`src/rtl/panda_pkg.sv`:
```
// rtl/panda_pkg.sv - shared types and decode helpers for the panda multiply/divide unit
package panda_pkg;

    typedef enum logic [1:0] {
        MD_DIV,
        MD_DIVU,
        MD_REM,
        MD_REMU
    } md_operator_e;

    typedef enum logic [1:0] {
        MD_IDLE,
        MD_CALC,
        MD_DONE
    } md_state_e;

    function automatic logic is_signed_op(input md_operator_e op);
        return (op == MD_DIV) || (op == MD_REM);
    endfunction

    // Anything that is not a remainder op yields the quotient, so unknown codes act as DIVU.
    function automatic logic is_rem_op(input md_operator_e op);
        return (op == MD_REM) || (op == MD_REMU);
    endfunction

endpackage

```
`src/rtl/panda_adder.sv`:
```
// rtl/panda_adder.sv - combinational add/subtract shared by the ALU and divider
module panda_adder #(
    parameter int Width = 32
) (
    input  logic [Width-1:0] operand_a_i,
    input  logic [Width-1:0] operand_b_i,
    input  logic             subtract_i,
    output logic [Width-1:0] result_o
);

    logic [Width-1:0] b_eff;
    logic [Width-1:0] carry_in;

    assign b_eff    = subtract_i ? ~operand_b_i : operand_b_i;
    assign carry_in = {{(Width-1){1'b0}}, subtract_i};
    assign result_o = operand_a_i + b_eff + carry_in;

endmodule

```
`src/rtl/panda_divider.sv`:
```
// rtl/panda_divider.sv - iterative radix-2 restoring divider for RV32M DIV/DIVU/REM/REMU
module panda_divider
    import panda_pkg::*;
#(
    parameter int Width = 32
) (
    input  logic             clk_i,
    input  logic             rst_i,
    input  logic             valid_i,
    output logic             ready_o,
    input  md_operator_e     operator_i,
    input  logic [Width-1:0] operand_a_i,
    input  logic [Width-1:0] operand_b_i,
    input  logic             kill_i,
    output logic             valid_o,
    input  logic             ready_i,
    output logic [Width-1:0] result_o
);

    localparam int CntW = $clog2(Width);

    md_state_e        state_q, state_d;
    md_operator_e     op_q;
    logic [CntW-1:0]  cnt_q;
    logic [Width-1:0] rem_q, quo_q, abs_b_q, result_q;
    logic             sign_a_q, sign_b_q;

    logic             accept, signed_op, sign_a, sign_b, div_zero, ovf;
    logic [Width-1:0] abs_a, abs_b, early_result;

    assign ready_o  = (state_q == MD_IDLE);
    assign valid_o  = (state_q == MD_DONE);
    assign result_o = result_q;
    assign accept   = valid_i & ready_o & ~kill_i;

    assign signed_op = is_signed_op(operator_i);
    assign sign_a    = signed_op & operand_a_i[Width-1];
    assign sign_b    = signed_op & operand_b_i[Width-1];
    assign abs_a     = sign_a ? -operand_a_i : operand_a_i;
    assign abs_b     = sign_b ? -operand_b_i : operand_b_i;
    assign div_zero  = (operand_b_i == '0);
    assign ovf       = signed_op && (operand_a_i == {1'b1, {(Width-1){1'b0}}})
                       && (operand_b_i == '1);

    // Division by zero and signed overflow bypass the iteration entirely.
    always_comb begin
        early_result = '0;
        if (div_zero) begin
            early_result = is_rem_op(operator_i) ? operand_a_i : '1;
        end else if (ovf) begin
            early_result = is_rem_op(operator_i) ? '0 : operand_a_i;
        end
    end

    logic [Width:0]   rem_shifted, trial;
    logic [Width-1:0] rem_step, quo_step, final_result;

    assign rem_shifted = {rem_q, quo_q[Width-1]};

    panda_adder #(
        .Width(Width + 1)
    ) u_trial_sub (
        .operand_a_i(rem_shifted),
        .operand_b_i({1'b0, abs_b_q}),
        .subtract_i (1'b1),
        .result_o   (trial)
    );

    assign rem_step = trial[Width] ? rem_shifted[Width-1:0] : trial[Width-1:0];
    assign quo_step = {quo_q[Width-2:0], ~trial[Width]};

    always_comb begin
        if (is_rem_op(op_q)) begin
            final_result = sign_a_q ? -rem_step : rem_step;
        end else begin
            final_result = (sign_a_q ^ sign_b_q) ? -quo_step : quo_step;
        end
    end

    always_ff @(posedge clk_i) begin
        if (rst_i) begin
            state_q <= MD_IDLE;
        end else begin
            state_q <= state_d;
        end
    end

    always_comb begin
        state_d = state_q;
        unique case (state_q)
            MD_IDLE: if (accept) state_d = (div_zero || ovf) ? MD_DONE : MD_CALC;
            MD_CALC: if (cnt_q == '0) state_d = MD_DONE;
            MD_DONE: if (ready_i) state_d = MD_IDLE;
            default: state_d = MD_IDLE;
        endcase
        if (kill_i) begin
            state_d = MD_IDLE;
        end
    end

    always_ff @(posedge clk_i) begin
        if (rst_i) begin
            op_q     <= MD_DIVU;
            cnt_q    <= '0;
            rem_q    <= '0;
            quo_q    <= '0;
            abs_b_q  <= '0;
            sign_a_q <= 1'b0;
            sign_b_q <= 1'b0;
            result_q <= '0;
        end else if (accept) begin
            op_q     <= operator_i;
            cnt_q    <= CntW'(Width - 1);
            rem_q    <= '0;
            quo_q    <= abs_a;
            abs_b_q  <= abs_b;
            sign_a_q <= sign_a;
            sign_b_q <= sign_b;
            if (div_zero || ovf) begin
                result_q <= early_result;
            end
        end else if (state_q == MD_CALC && !kill_i) begin
            rem_q <= rem_step;
            quo_q <= quo_step;
            cnt_q <= cnt_q - CntW'(1);
            if (cnt_q == '0) begin
                result_q <= final_result;
            end
        end
    end

endmodule

```
`config.mk`:
```
export PLATFORM = ihp-sg13g2
export DESIGN_NAME = panda_divider
export DESIGN_NICKNAME = d
export VERILOG_FILES = /design/src/rtl/panda_pkg.sv /design/src/rtl/panda_adder.sv /design/src/rtl/panda_divider.sv
export SDC_FILE = /design/constraint.sdc
export NUM_CORES = 1
export LEC_CHECK = 0
export BUFFER_PORTS_ARGS = -buffer_cell sg13g2_buf_4
export CAP_MARGIN = 0
export CORE_ASPECT_RATIO = 1.4
export CORE_MARGIN = 24
export CORE_UTILIZATION = 50
export DETAILED_ROUTE_END_ITERATION = 10
export PLACE_DENSITY = 0.75
export SLEW_MARGIN = 30
export SYNTH_ARGS = -nofsm -noshare
export SYNTH_HDL_FRONTEND = slang
export SYNTH_SLANG_ARGS = --single-unit
```
`constraint.sdc`:
```
create_clock -name clk_i -period 4.4 [get_ports clk_i]
set_input_delay 0.66 -clock clk_i [delete_from_list [all_inputs] [get_ports clk_i]]
set_output_delay 0.66 -clock clk_i [all_outputs]
set_load 0.005 [all_outputs]
```
==> metrics.yaml, run 1 <==
run_status: "complete, but fails checks"
violations: "max-fanout violations"
path_delay_family: "simple AND/OR/NAND/NOR gates"
port_buffers: 104
vdd_ir_drop_max_mv: 4.108
power.share.switching_pct: 23.46
mostFrequentLayoutCell: "nor2_1"
ios: 105
ys_types: 40
post_drt_wl_per_cell_um: 29.30
htree_levels: 5
setup_tns_ps: 0
slew_headroom_pct: 75.36
min_period_over_period_pct: 90.31
clock.fmax_mhz: 251.7
slowest_delay_ps: 560
row_count: 66
drc: 0
hold_viol_final: 0
die-area_um2: 69670
syn-cell-area_um2: 23200
drv_fanout: 1
ys_seq_elements: 138
pre_cts_ws_ps: 306.1
crit_cells: 17
die_h_um: 302.9
clkPwrFrac_pct: 38.8
cts_tree: "done"
drt_iter0_drc: 1394
setup_ws_ps: 426.5
hold_class: "flip-flop to flip-flop"
p_seq_share_pct: 44.6
layout.nets: 2108
cts_sinks: 138
pwr-share-comb_pct: 16.6
reg2reg_slack_ps: 430
design.core.area_um2: 45390
p_switching_uw: 949.3
dp_hpwl_um: 49750
clock_latency_ps: 390
fin_skew_ps: 20.66
power_density_nw_per_um2: 155.3
ff2ff_path_depth: 17
n_antenna_cell: 0
root_buffer: "buf_8"
clock_path_buffers: 3
stdcell_count: 2045
placedCellCount: 1986
ant_nets: 0
tap-cell-count: 0
finalSetupViolations: 0
maxCapViolCount: 0
fin_crit_ps: 3973
p_leak_uw: 1.335
grt.total_usage_pct: 11.31
layout-drive-gt1-share_pct: 8.900
postCtsSetupBuffers: 0
via_count: 13488
clk_pin_slew_worst_paths_ps: 30
final_cell_mix: "nor2_1, a21oi_1, nand2_1"
ys_warn_count: 1
p_total_uw: 4046
fin_util_pct: 57.42
worst_pin_slew_ps: 617.8
rsz0062_at_grt: "false"
grt_max_degree: 17
r2r-start: "rem_q[23]"
grt_pass1_wl_um: 89410
place_congestion: 0.6229
grt-ovfl-total: 0
path_cells: "nand2b_1 -> nand4_1 -> nor4_1 -> nor2_1 -> a22oi_1 -> buf_1 -> a21oi_1 -> xnor2_1 -> nand4_1 -> buf_1 -> nor4_2 -> nand4_1 -> nor4_2 -> nor2_1 -> xnor2_1 -> a221oi_1 -> a21oi_1"
syn_avg_cell_area_um2: 12.52
intPower_uw: 3095
cts_resized: 0
cp_max_fo: 8
cp-start-kind: "flip-flop"
grt_pass1_vias: 12507
cp-endpoint: "result_o[26]"
reg2reg_to: "result_o[26]"
syn_to_final_growth_pct: 12.33
netlist_instances: 1853
die_w_um: 230.0
seq_area_frac_synth_pct: 29.15
dr.pass1.iters: 5
slew_violations: 0
ctsHoldBuffers: 0
via_per_inst: 6.596
slowest_stage: "nor4_1"
start_util_pct: 51.11
crit_path_end_kind: "flip-flop"
critical_path_class: "flip-flop to flip-flop"
antenna_found_initial: 0
crit_arrival_ps: 4220
cp.required_ps: 4640
path_buf_inv: 2
cts_buffers: 49
setup.worst_path.start: "rem_q[23]"
drt-total-wl_um: 59920
crit_top_cell: "nand4_1"
power groups by stage:
stage / sequential, µW / combinational [µW] / clock [µW]
floorplan: 1780 / 532 / 0
global placement: 1820 / 644 / 0
detailed placement: 1820 / 654 / 0
CTS: 1800 / 660 / 1570
global route: 1810 / 736 / 1640
finish: 1800 / 671 / 1570
layer usage:
layer	vias to the layer above	track usage, %	wire, µm
Metal1	6528	-	-
Metal2	6144	30.02	30230
Metal3	809	14.78	22300
Metal4	7	2.035	7360
Metal5	-	0	34
cell usage after synthesis:
| cell | number | area share (%) |
|---|---|---|
| or4_1 | 8 | 0.50 |
| xnor2_1 | 130 | 8.1 |
| nand2b_2 | 2 | 0.13 |
| inv_1 | 66 | 1.5 |
| a21o_2 | 1 | 0.063 |
| buf_2 | 38 | 1.5 |
| buf_16 | 1 | 0.20 |
| buf_8 | 11 | 1.1 |
| nand4_1 | 32 | 1.5 |
| dfrbpq_1 | 138 | 29 |
| a21o_1 | 14 | 0.77 |
| tiehi | 1 | 0.031 |
| nand3_1 | 39 | 1.5 |
| nor4_2 | 12 | 1.1 |
| a221oi_1 | 42 | 2.6 |
| nand2_1 | 157 | 4.9 |
| xor2_1 | 45 | 2.8 |
| or2_1 | 23 | 0.90 |
| nor2_1 | 255 | 8.0 |
| nor3_1 | 98 | 3.8 |
| nor2b_2 | 3 | 0.16 |
| or3_1 | 13 | 0.71 |
| nor2b_1 | 47 | 1.8 |
| nand3b_1 | 5 | 0.27 |
| nand2_2 | 2 | 0.094 |
| mux2_2 | 1 | 0.086 |
| and4_1 | 5 | 0.31 |
| a21oi_2 | 4 | 0.25 |
| o21ai_1 | 131 | 5.1 |
| nand2b_1 | 47 | 1.8 |
| nor3_2 | 2 | 0.14 |
| buf_1 | 186 | 5.8 |
| and2_1 | 27 | 1.1 |
| and3_1 | 13 | 0.71 |
| nor4_1 | 19 | 0.89 |
| nor2_2 | 2 | 0.094 |
| mux2_1 | 10 | 0.78 |
| a22oi_1 | 43 | 2.0 |
| a21oi_1 | 162 | 6.3 |
| buf_4 | 18 | 1.1 |
worst min path at each step:
| stage | startpoint | to | slack (ps) | cells after the start |
|---|---|---|---|---|
| finish | result_o[8] | result_o[8] | 320 | 2 |
| global route | result_o[8] | result_o[8] | 330 | 2 |
| CTS | result_o[4] | result_o[4] | 320 | 2 |
| detailed placement | result_o[4] | result_o[4] | 310 | 2 |
| global placement | result_o[5] | result_o[5] | 310 | 2 |
| floorplan | result_o[31] | result_o[31] | 270 | 2 |
cells by family after synthesis:
group           synth area share [%]
compound gates                 17.18
xor+xnor                       10.95
buf+inv                        11.30
flops                          29.15
mux                           0.8683
other cells                  0.03129
simple gates                   30.53
per-stage QoR:
stage	hold WS, ps	instance area [µm²]
floorplan	274.3	24190
global placement	313.5	24500
detailed placement	305.4	24500
CTS	320.3	26060
global route	333.7	26060
finish	317.7	26060
worst register-to-register path: stages, from the launching register on:
cell and delay [ps]:
dfrbpq_1 250, nand2b_1 160, nand4_1 200, nor4_1 560
nor2_1 200, a22oi_1 270, buf_1 210, a21oi_1 110
xnor2_1 180, nand4_1 120, buf_1 170, nor4_2 190
nand4_1 320, nor4_2 300, nor2_1 90, xnor2_1 140
a221oi_1 250, a21oi_1 120
flip-flops by register name (all words and copies together) (netlist names):
name      cells
abs_b_q      32
quo_q        32
rem_q        32
result_o     32
cnt_q         5
state_q       2
op_q          1
sign_a_q      1
sign_b_q      1
final cells by class:
cell class / instances / area [µm²]
clock buffer: 49 / 1504
timing repair buffer: 250 / 2569
sequential: 138 / 6760
tie: 138 / 1002
inverter: 66 / 359.3
clock inverter: 10 / 54.43
multi-input combinational: 1394 / 13810
fill: 2569 / 19330
(Power assumes the default switching activity.)
==> inputs of run 2 (changes only) <==
Settings changed: GPL_TIMING_DRIVEN set to 0.
==> run 2 against run 1 <==
Compared with the run above: the run still ends with max-fanout violations unresolved; combinational power grew 19%; utilization grew 3.6 points; worst setup slack lost 350 ps; clock power is essentially flat; clock-buffer cell count is the same; wire length grew 11%; first-iteration DRC count shrank 7.0%; non-clock buffer count grew 190; design area grew 6.3%; critical path depth grew 5; critical endpoint is now result_o[6]; largest cell class unchanged; largest power group unchanged; highest routed layer unchanged.
==> metrics.yaml, run 2 (synthesis gave the netlist of run 1 again) <==
run_status: "complete, but fails checks"
violations: "max-fanout violations"
multiInputGateArea_um2: 13830  # +0.16%
ctsHoldBuffers: 0  # unchanged
crit_arrival_ps: 4570  # +350 ps
ant_nets: 0  # unchanged
hold_viol_final: 0  # unchanged
dp_hpwl_um: 55230  # +11%
clock_path_buffers: 3  # unchanged
worst_pin_slew_ps: 603.2  # -14.61 ps
min_period_over_period_pct: 98.37  # +8.1 points
row_count: 66  # unchanged
post_drt_wl_per_cell_um: 29.76  # +1.6%
die-area_um2: 69670  # unchanged
n_antenna_cell: 0  # unchanged
p_switching_uw: 986.2  # +3.9%
cts_tree: "done"
placedCellCount: 2168  # +9.2%
grt_pass1_vias: 13368  # +6.9%
cts_sinks: 138  # unchanged
fin_crit_ps: 4328  # +354.9 ps
clk_pin_slew_worst_paths_ps: 30  # about the same
clkPwrFrac_pct: 37.9  # -0.9 points
start_util_pct: 51.11  # unchanged
final_cell_mix: "buf_1, nor2_1, a21oi_1"
cts_buffers: 49  # unchanged
slew_violations: 0  # unchanged
die_w_um: 230.0  # unchanged
via_count: 14566  # +8.0%
fin_skew_ps: 10.27  # -10.39 ps
stdcell_count: 2235  # +9.3%
die_h_um: 302.9  # unchanged
slew_headroom_pct: 75.94  # +0.58 points
grt.total_usage_pct: 12.52  # +1.2 points
crit_path_end_kind: "flip-flop"
power.share.switching_pct: 23.85  # +0.38 points
cp.required_ps: 4640  # about the same
grt_pass1_wl_um: 97950  # +9.6%
design.core.area_um2: 45390  # unchanged
cp-start-kind: "input pin"
drt-total-wl_um: 66520  # +11%
finalSetupViolations: 0  # unchanged
ios: 105  # unchanged
place_congestion: 0.5902  # -5.2%
ff_latch_area_um2: 6760  # unchanged
maxCapViolCount: 0  # unchanged
tap-cell-count: 0  # unchanged
clock_latency_ps: 380  # about the same
syn_to_final_growth_pct: 19.39
port_buffers: 77  # -26%
pwr-share-comb_pct: 19.4  # +2.8 points
drt_iter0_drc: 1296  # -7.0%
p_leak_uw: 1.236  # -7.4%
grt-ovfl-total: 0  # unchanged
vdd_ir_drop_max_mv: 3.672  # -11%
fillers: 2563  # -0.23%
layout.nets: 2298  # +9.0%
drc: 0  # unchanged
cp_max_fo: 8  # unchanged
antenna_found_initial: 0  # unchanged
clock.fmax_mhz: 231.0  # -8.2%
drv_fanout: 1  # unchanged
intPower_uw: 3148  # +1.7%
critical_path_class: "input pin to flip-flop"
root_buffer: "buf_8"
power_density_nw_per_um2: 149.3  # -3.8%
hold_class: "flip-flop to flip-flop"
setup_tns_ps: 0  # unchanged
htree_levels: 5  # unchanged
via_per_inst: 6.517  # -1.2%
dr.pass1.iters: 6  # +1
grt_max_degree: 17  # unchanged
mostFrequentLayoutCell: "buf_1"
p_seq_share_pct: 42.8  # -1.8 points
rsz0062_at_grt: "false"
layout-drive-gt1-share_pct: 10.34  # +1.4 points
## run 2: changes by cell type in the layout (fill, tap and decap cells not counted), moves of 8 or more
cell,change
buf_1,+144
buf_4,-8
buf_8,+11
buf_2,+42
## run 2: per-stage QoR
stage / area [µm²] / utilization, % / setup slack (ps) / power (µW) / hold slack, ps
final: 27700 / 61.02 / 71.63 / 4135 / 308.1
after CTS: 27620 / 60.85 / 20.43 / 4112 / 310.8
after global placement: 25310 / 55.76 / 70.92 / 2503 / 300.8
after global routing: 27700 / 61.02 / 5.904 / 4273 / 328.1
after floorplan: 24190 / - / 1030 / 2310 / 274.3
after detailed placement: 26040 / 57.38 / -119.8 / 2547 / 303.7
## run 2: what timing repair did
item,in CTS,in global routing
gates resized for setup,2,7
gates cloned,0,0
endpoints found under the hold margin,0,0
endpoints found under the setup margin,2,16
pin swaps,0,9
setup buffers,0,8
## run 2: worst max-delay path, stage by stage
cell     delay [ps]
buf_2           100
nor4_2          150
nor2b_2         170
nand4_1         130
buf_2           120
or3_1           140
nor4_2          160
nand4_1         260
or4_1           260
nor4_2          160
nand4_1         170
buf_2           120
nor4_2          140
nor2b_1         210
buf_2           160
nor2_2          100
o21ai_1         330
nand2_2         210
buf_4           130
buf_1           180
nor3_1          400
nor3_1           90
## run 2: routing by layer
layer | GRT usage (%) | routed length, µm | vias to the layer above
Metal1 | - | - | 6922
Metal5 | 0 | 122 | -
Metal2 | 31.31 | 31270 | 6655
Metal3 | 16.36 | 24530 | 949
Metal4 | 4.199 | 10610 | 40
## run 2: worst paths after layout
path | from | to | slack [ps] | cells after the start
worst min-delay path | result_o[11] | result_o[11] | 310 | 2
worst max-delay path | operand_b_i[2] | result_o[6] | 70 | 22
worst min register to register | result_o[11] | result_o[11] | 310 | 2
worst max register to register | abs_b_q[0] | result_o[26] | 260 | 27
## run 2: power by group through the flow
stage,Clock [µW],Sequential [µW],Combinational (µW)
5_1_grt,1640,1770,865
3_5_place_dp,0,1780,764
4_1_cts,1570,1770,770
2_1_floorplan,0,1780,532
3_3_place_gp,0,1780,722
6_report,1570,1770,801
## run 2: cell type report
| cell class | instances | area share (%) |
|---|---|---|
| plain buffers | 254 | 8.163 |
| flip-flops and latches | 138 | 24.41 |
| tie cells | 138 | 3.616 |
| clock buffers | 49 | 5.431 |
| repair buffers | 186 | 6.944 |
| inverters | 66 | 1.297 |
| clock inverters | 10 | 0.1965 |
| multi-input cells | 1394 | 49.94 |
==> inputs of run 3 (changes only) <==
Settings changed: SETUP_SLACK_MARGIN set to 0.4.
==> run 3 against run 2 <==
Compared with the run above: the flow still finishes with violations (max-fanout violations); die area did not move; sequential power is essentially flat; via count increased by 0.91%; power rose by 0.82%; utilization is 1.1 points higher; sequential cell count stayed put; largest power group unchanged; highest routed layer unchanged.
==> metrics.yaml, run 3 (synthesis gave the netlist of run 1 again) <==
hold_viol_final: 0  # unchanged
cts_buffers: 49  # unchanged
die-area_um2: 69670  # unchanged
clk_pin_slew_worst_paths_ps: 30  # about the same
pre_cts_ws_ps: -119.8  # unchanged
ant_nets: 0  # unchanged
cp.required_ps: 4650  # about the same
cp-start-kind: "input pin"
cts_sinks: 138  # unchanged
rsz0062_at_grt: "true"
crit_path_end_kind: "flip-flop"
setup_tns_ps: 0  # unchanged
fin_skew_ps: 12.35  # +2.080 ps
grt_max_degree: 17  # unchanged
via_per_inst: 6.453  # -0.99%
row_count: 66  # unchanged
reg2reg_slack_ps: 560  # +300 ps
layout.nets: 2341  # +1.9%
final_cell_mix: "buf_1, nor2_1, a21oi_1"
post_drt_wl_per_cell_um: 29.55  # -0.72%
layout-drive-gt1-share_pct: 11.24  # +0.90 points
grt.total_usage_pct: 12.57  # +0.051 points
start_util_pct: 51.11  # unchanged
slew_violations: 0  # unchanged
die_w_um: 230.0  # unchanged
drv_fanout: 1  # unchanged
root_buffer: "buf_8"
hold_depth: 2  # unchanged
crit_arrival_ps: 4130  # -440 ps
mostFrequentLayoutCell: "buf_1"
hold_class: "flip-flop to flip-flop"
drc: 0  # unchanged
port_buffers: 77  # unchanged
via_count: 14699  # +0.91%
ff2ff_path_depth: 28  # +3.7%
n_antenna_cell: 0  # unchanged
ctsHoldBuffers: 0  # unchanged
worst_pin_slew_ps: 590.0  # -13.18 ps
reg2reg_to: "result_o[31]"
antenna_found_initial: 0  # unchanged
place_congestion: 0.5902  # unchanged
tap-cell-count: 0  # unchanged
hold_start: "result_o[11]"
grt_pass1_wl_um: 98320  # +0.38%
clock.fmax_mhz: 257.5  # +11%
grt_pass1_vias: 13416  # +0.36%
setup_ws_ps: 515.8  # +444.1 ps
clock_latency_ps: 380  # about the same
finalSetupViolations: 0  # unchanged
dp_hpwl_um: 55230  # unchanged
syn_to_final_growth_pct: 21.58
cts_tree: "done"
p_leak_uw: 1.214  # -1.8%
ios: 105  # unchanged
drt-total-wl_um: 67310  # +1.2%
worstHoldEndpoint: "result_o[11]"
slew_headroom_pct: 76.47  # +0.53 points
cp_max_fo: 8  # unchanged
power_density_nw_per_um2: 147.8  # -0.99%
run_status: "complete, but fails checks"
fin_crit_ps: 3884  # -444.1 ps
vdd_ir_drop_max_mv: 3.514  # -4.3%
dr.pass1.iters: 5  # -1
critical_path_class: "input pin to flip-flop"
grt-ovfl-total: 0  # unchanged
maxCapViolCount: 0  # unchanged
drt_iter0_drc: 1239  # -4.4%
fillers: 2534  # -1.1%
r2r-start: "abs_b_q[0]"
design.core.area_um2: 45390  # unchanged
die_h_um: 302.9  # unchanged
htree_levels: 5  # unchanged
violations: "max-fanout violations"
min_period_over_period_pct: 88.28  # -10 points
clock_path_buffers: 3  # unchanged
[run 3: changes by cell type in the layout (fill, tap and decap cells not counted), sizes merged]
cell  change
buf      +43
[run 3: layout make-up]
cell class | count | area, µm² | share of cell area [%]
flip-flops and latches | 138 | 6762 | 23.98
clock buffers | 49 | 1504 | 5.333
repair buffers | 229 | 2350 | 8.331
tie cells | 138 | 1002 | 3.551
inverters | 66 | 359.3 | 1.274
clock inverters | 10 | 54.43 | 0.1930
multi-input cells | 1394 | 13890 | 49.26
plain buffers | 254 | 2279 | 8.080
[run 3: stage by stage]
| stage | utilization (%) | hold slack (ps) | std cells | total power (µW) | cell area (µm²) |
|---|---|---|---|---|---|
| 2_1_floorplan | - | 274.3 | 1990 | 2310 | 24190 |
| 3_3_place_gp | 55.76 | 300.8 | 2067 | 2503 | 25310 |
| 3_5_place_dp | 57.38 | 303.7 | 2168 | 2547 | 26040 |
| 4_1_cts | 61.07 | 310.6 | 2236 | 4123 | 27720 |
| 5_1_grt | 62.14 | 328.1 | 2278 | 4310 | 28200 |
| 6_report | 62.14 | 308.2 | 2278 | 4169 | 28200 |
[run 3: how the worst max path moves through the flow]
stage,from,endpoint,slack [ps],cells past startpoint
after detailed placement,operand_b_i[2],result_o[13],-120,22
after CTS,abs_b_q[0],result_o[2],350,28
final,operand_b_i[2],result_o[6],520,24
after floorplan,operand_b_i[0],result_o[31],1030,22
after global routing,abs_b_q[0],result_o[31],340,28
after global placement,operand_b_i[0],result_o[13],70,21
[run 3: what timing repair did]
action | CTS | global route
pin swaps | 9 | 23
setup buffers | 9 | 42
setup endpoints to repair | 29 | 29
gates resized for setup | 10 | 31
cloned | 0 | 0
[run 3: layer usage]
metal	track usage (%)	up-vias	wire length [µm]
Metal5	0	-	107
Metal4	4.358	28	10960
Metal3	16.45	990	24700
Metal2	31.27	6671	31550
Metal1	-	7010	-
[run 3: critical path, stage by stage]
cell	delay [ps]
buf_2	100
nor4_2	150
nor2b_2	170
nand4_1	130
buf_2	120
or3_1	140
nor4_2	160
nand4_1	140
buf_2	110
or4_1	200
nor4_2	160
nand4_1	170
buf_2	120
nor4_2	140
nor2b_2	180
buf_2	140
nor2_2	100
o21ai_1	100
buf_2	130
nand2_2	120
buf_4	120
buf_1	220
nor3_2	260
nor3_1	70
[run 3: power breakdown]
part	internal, µW	switching, µW	total (µW)
logic	330	506	836
clock network	1080	479	1560
registers	1760	11.3	1770
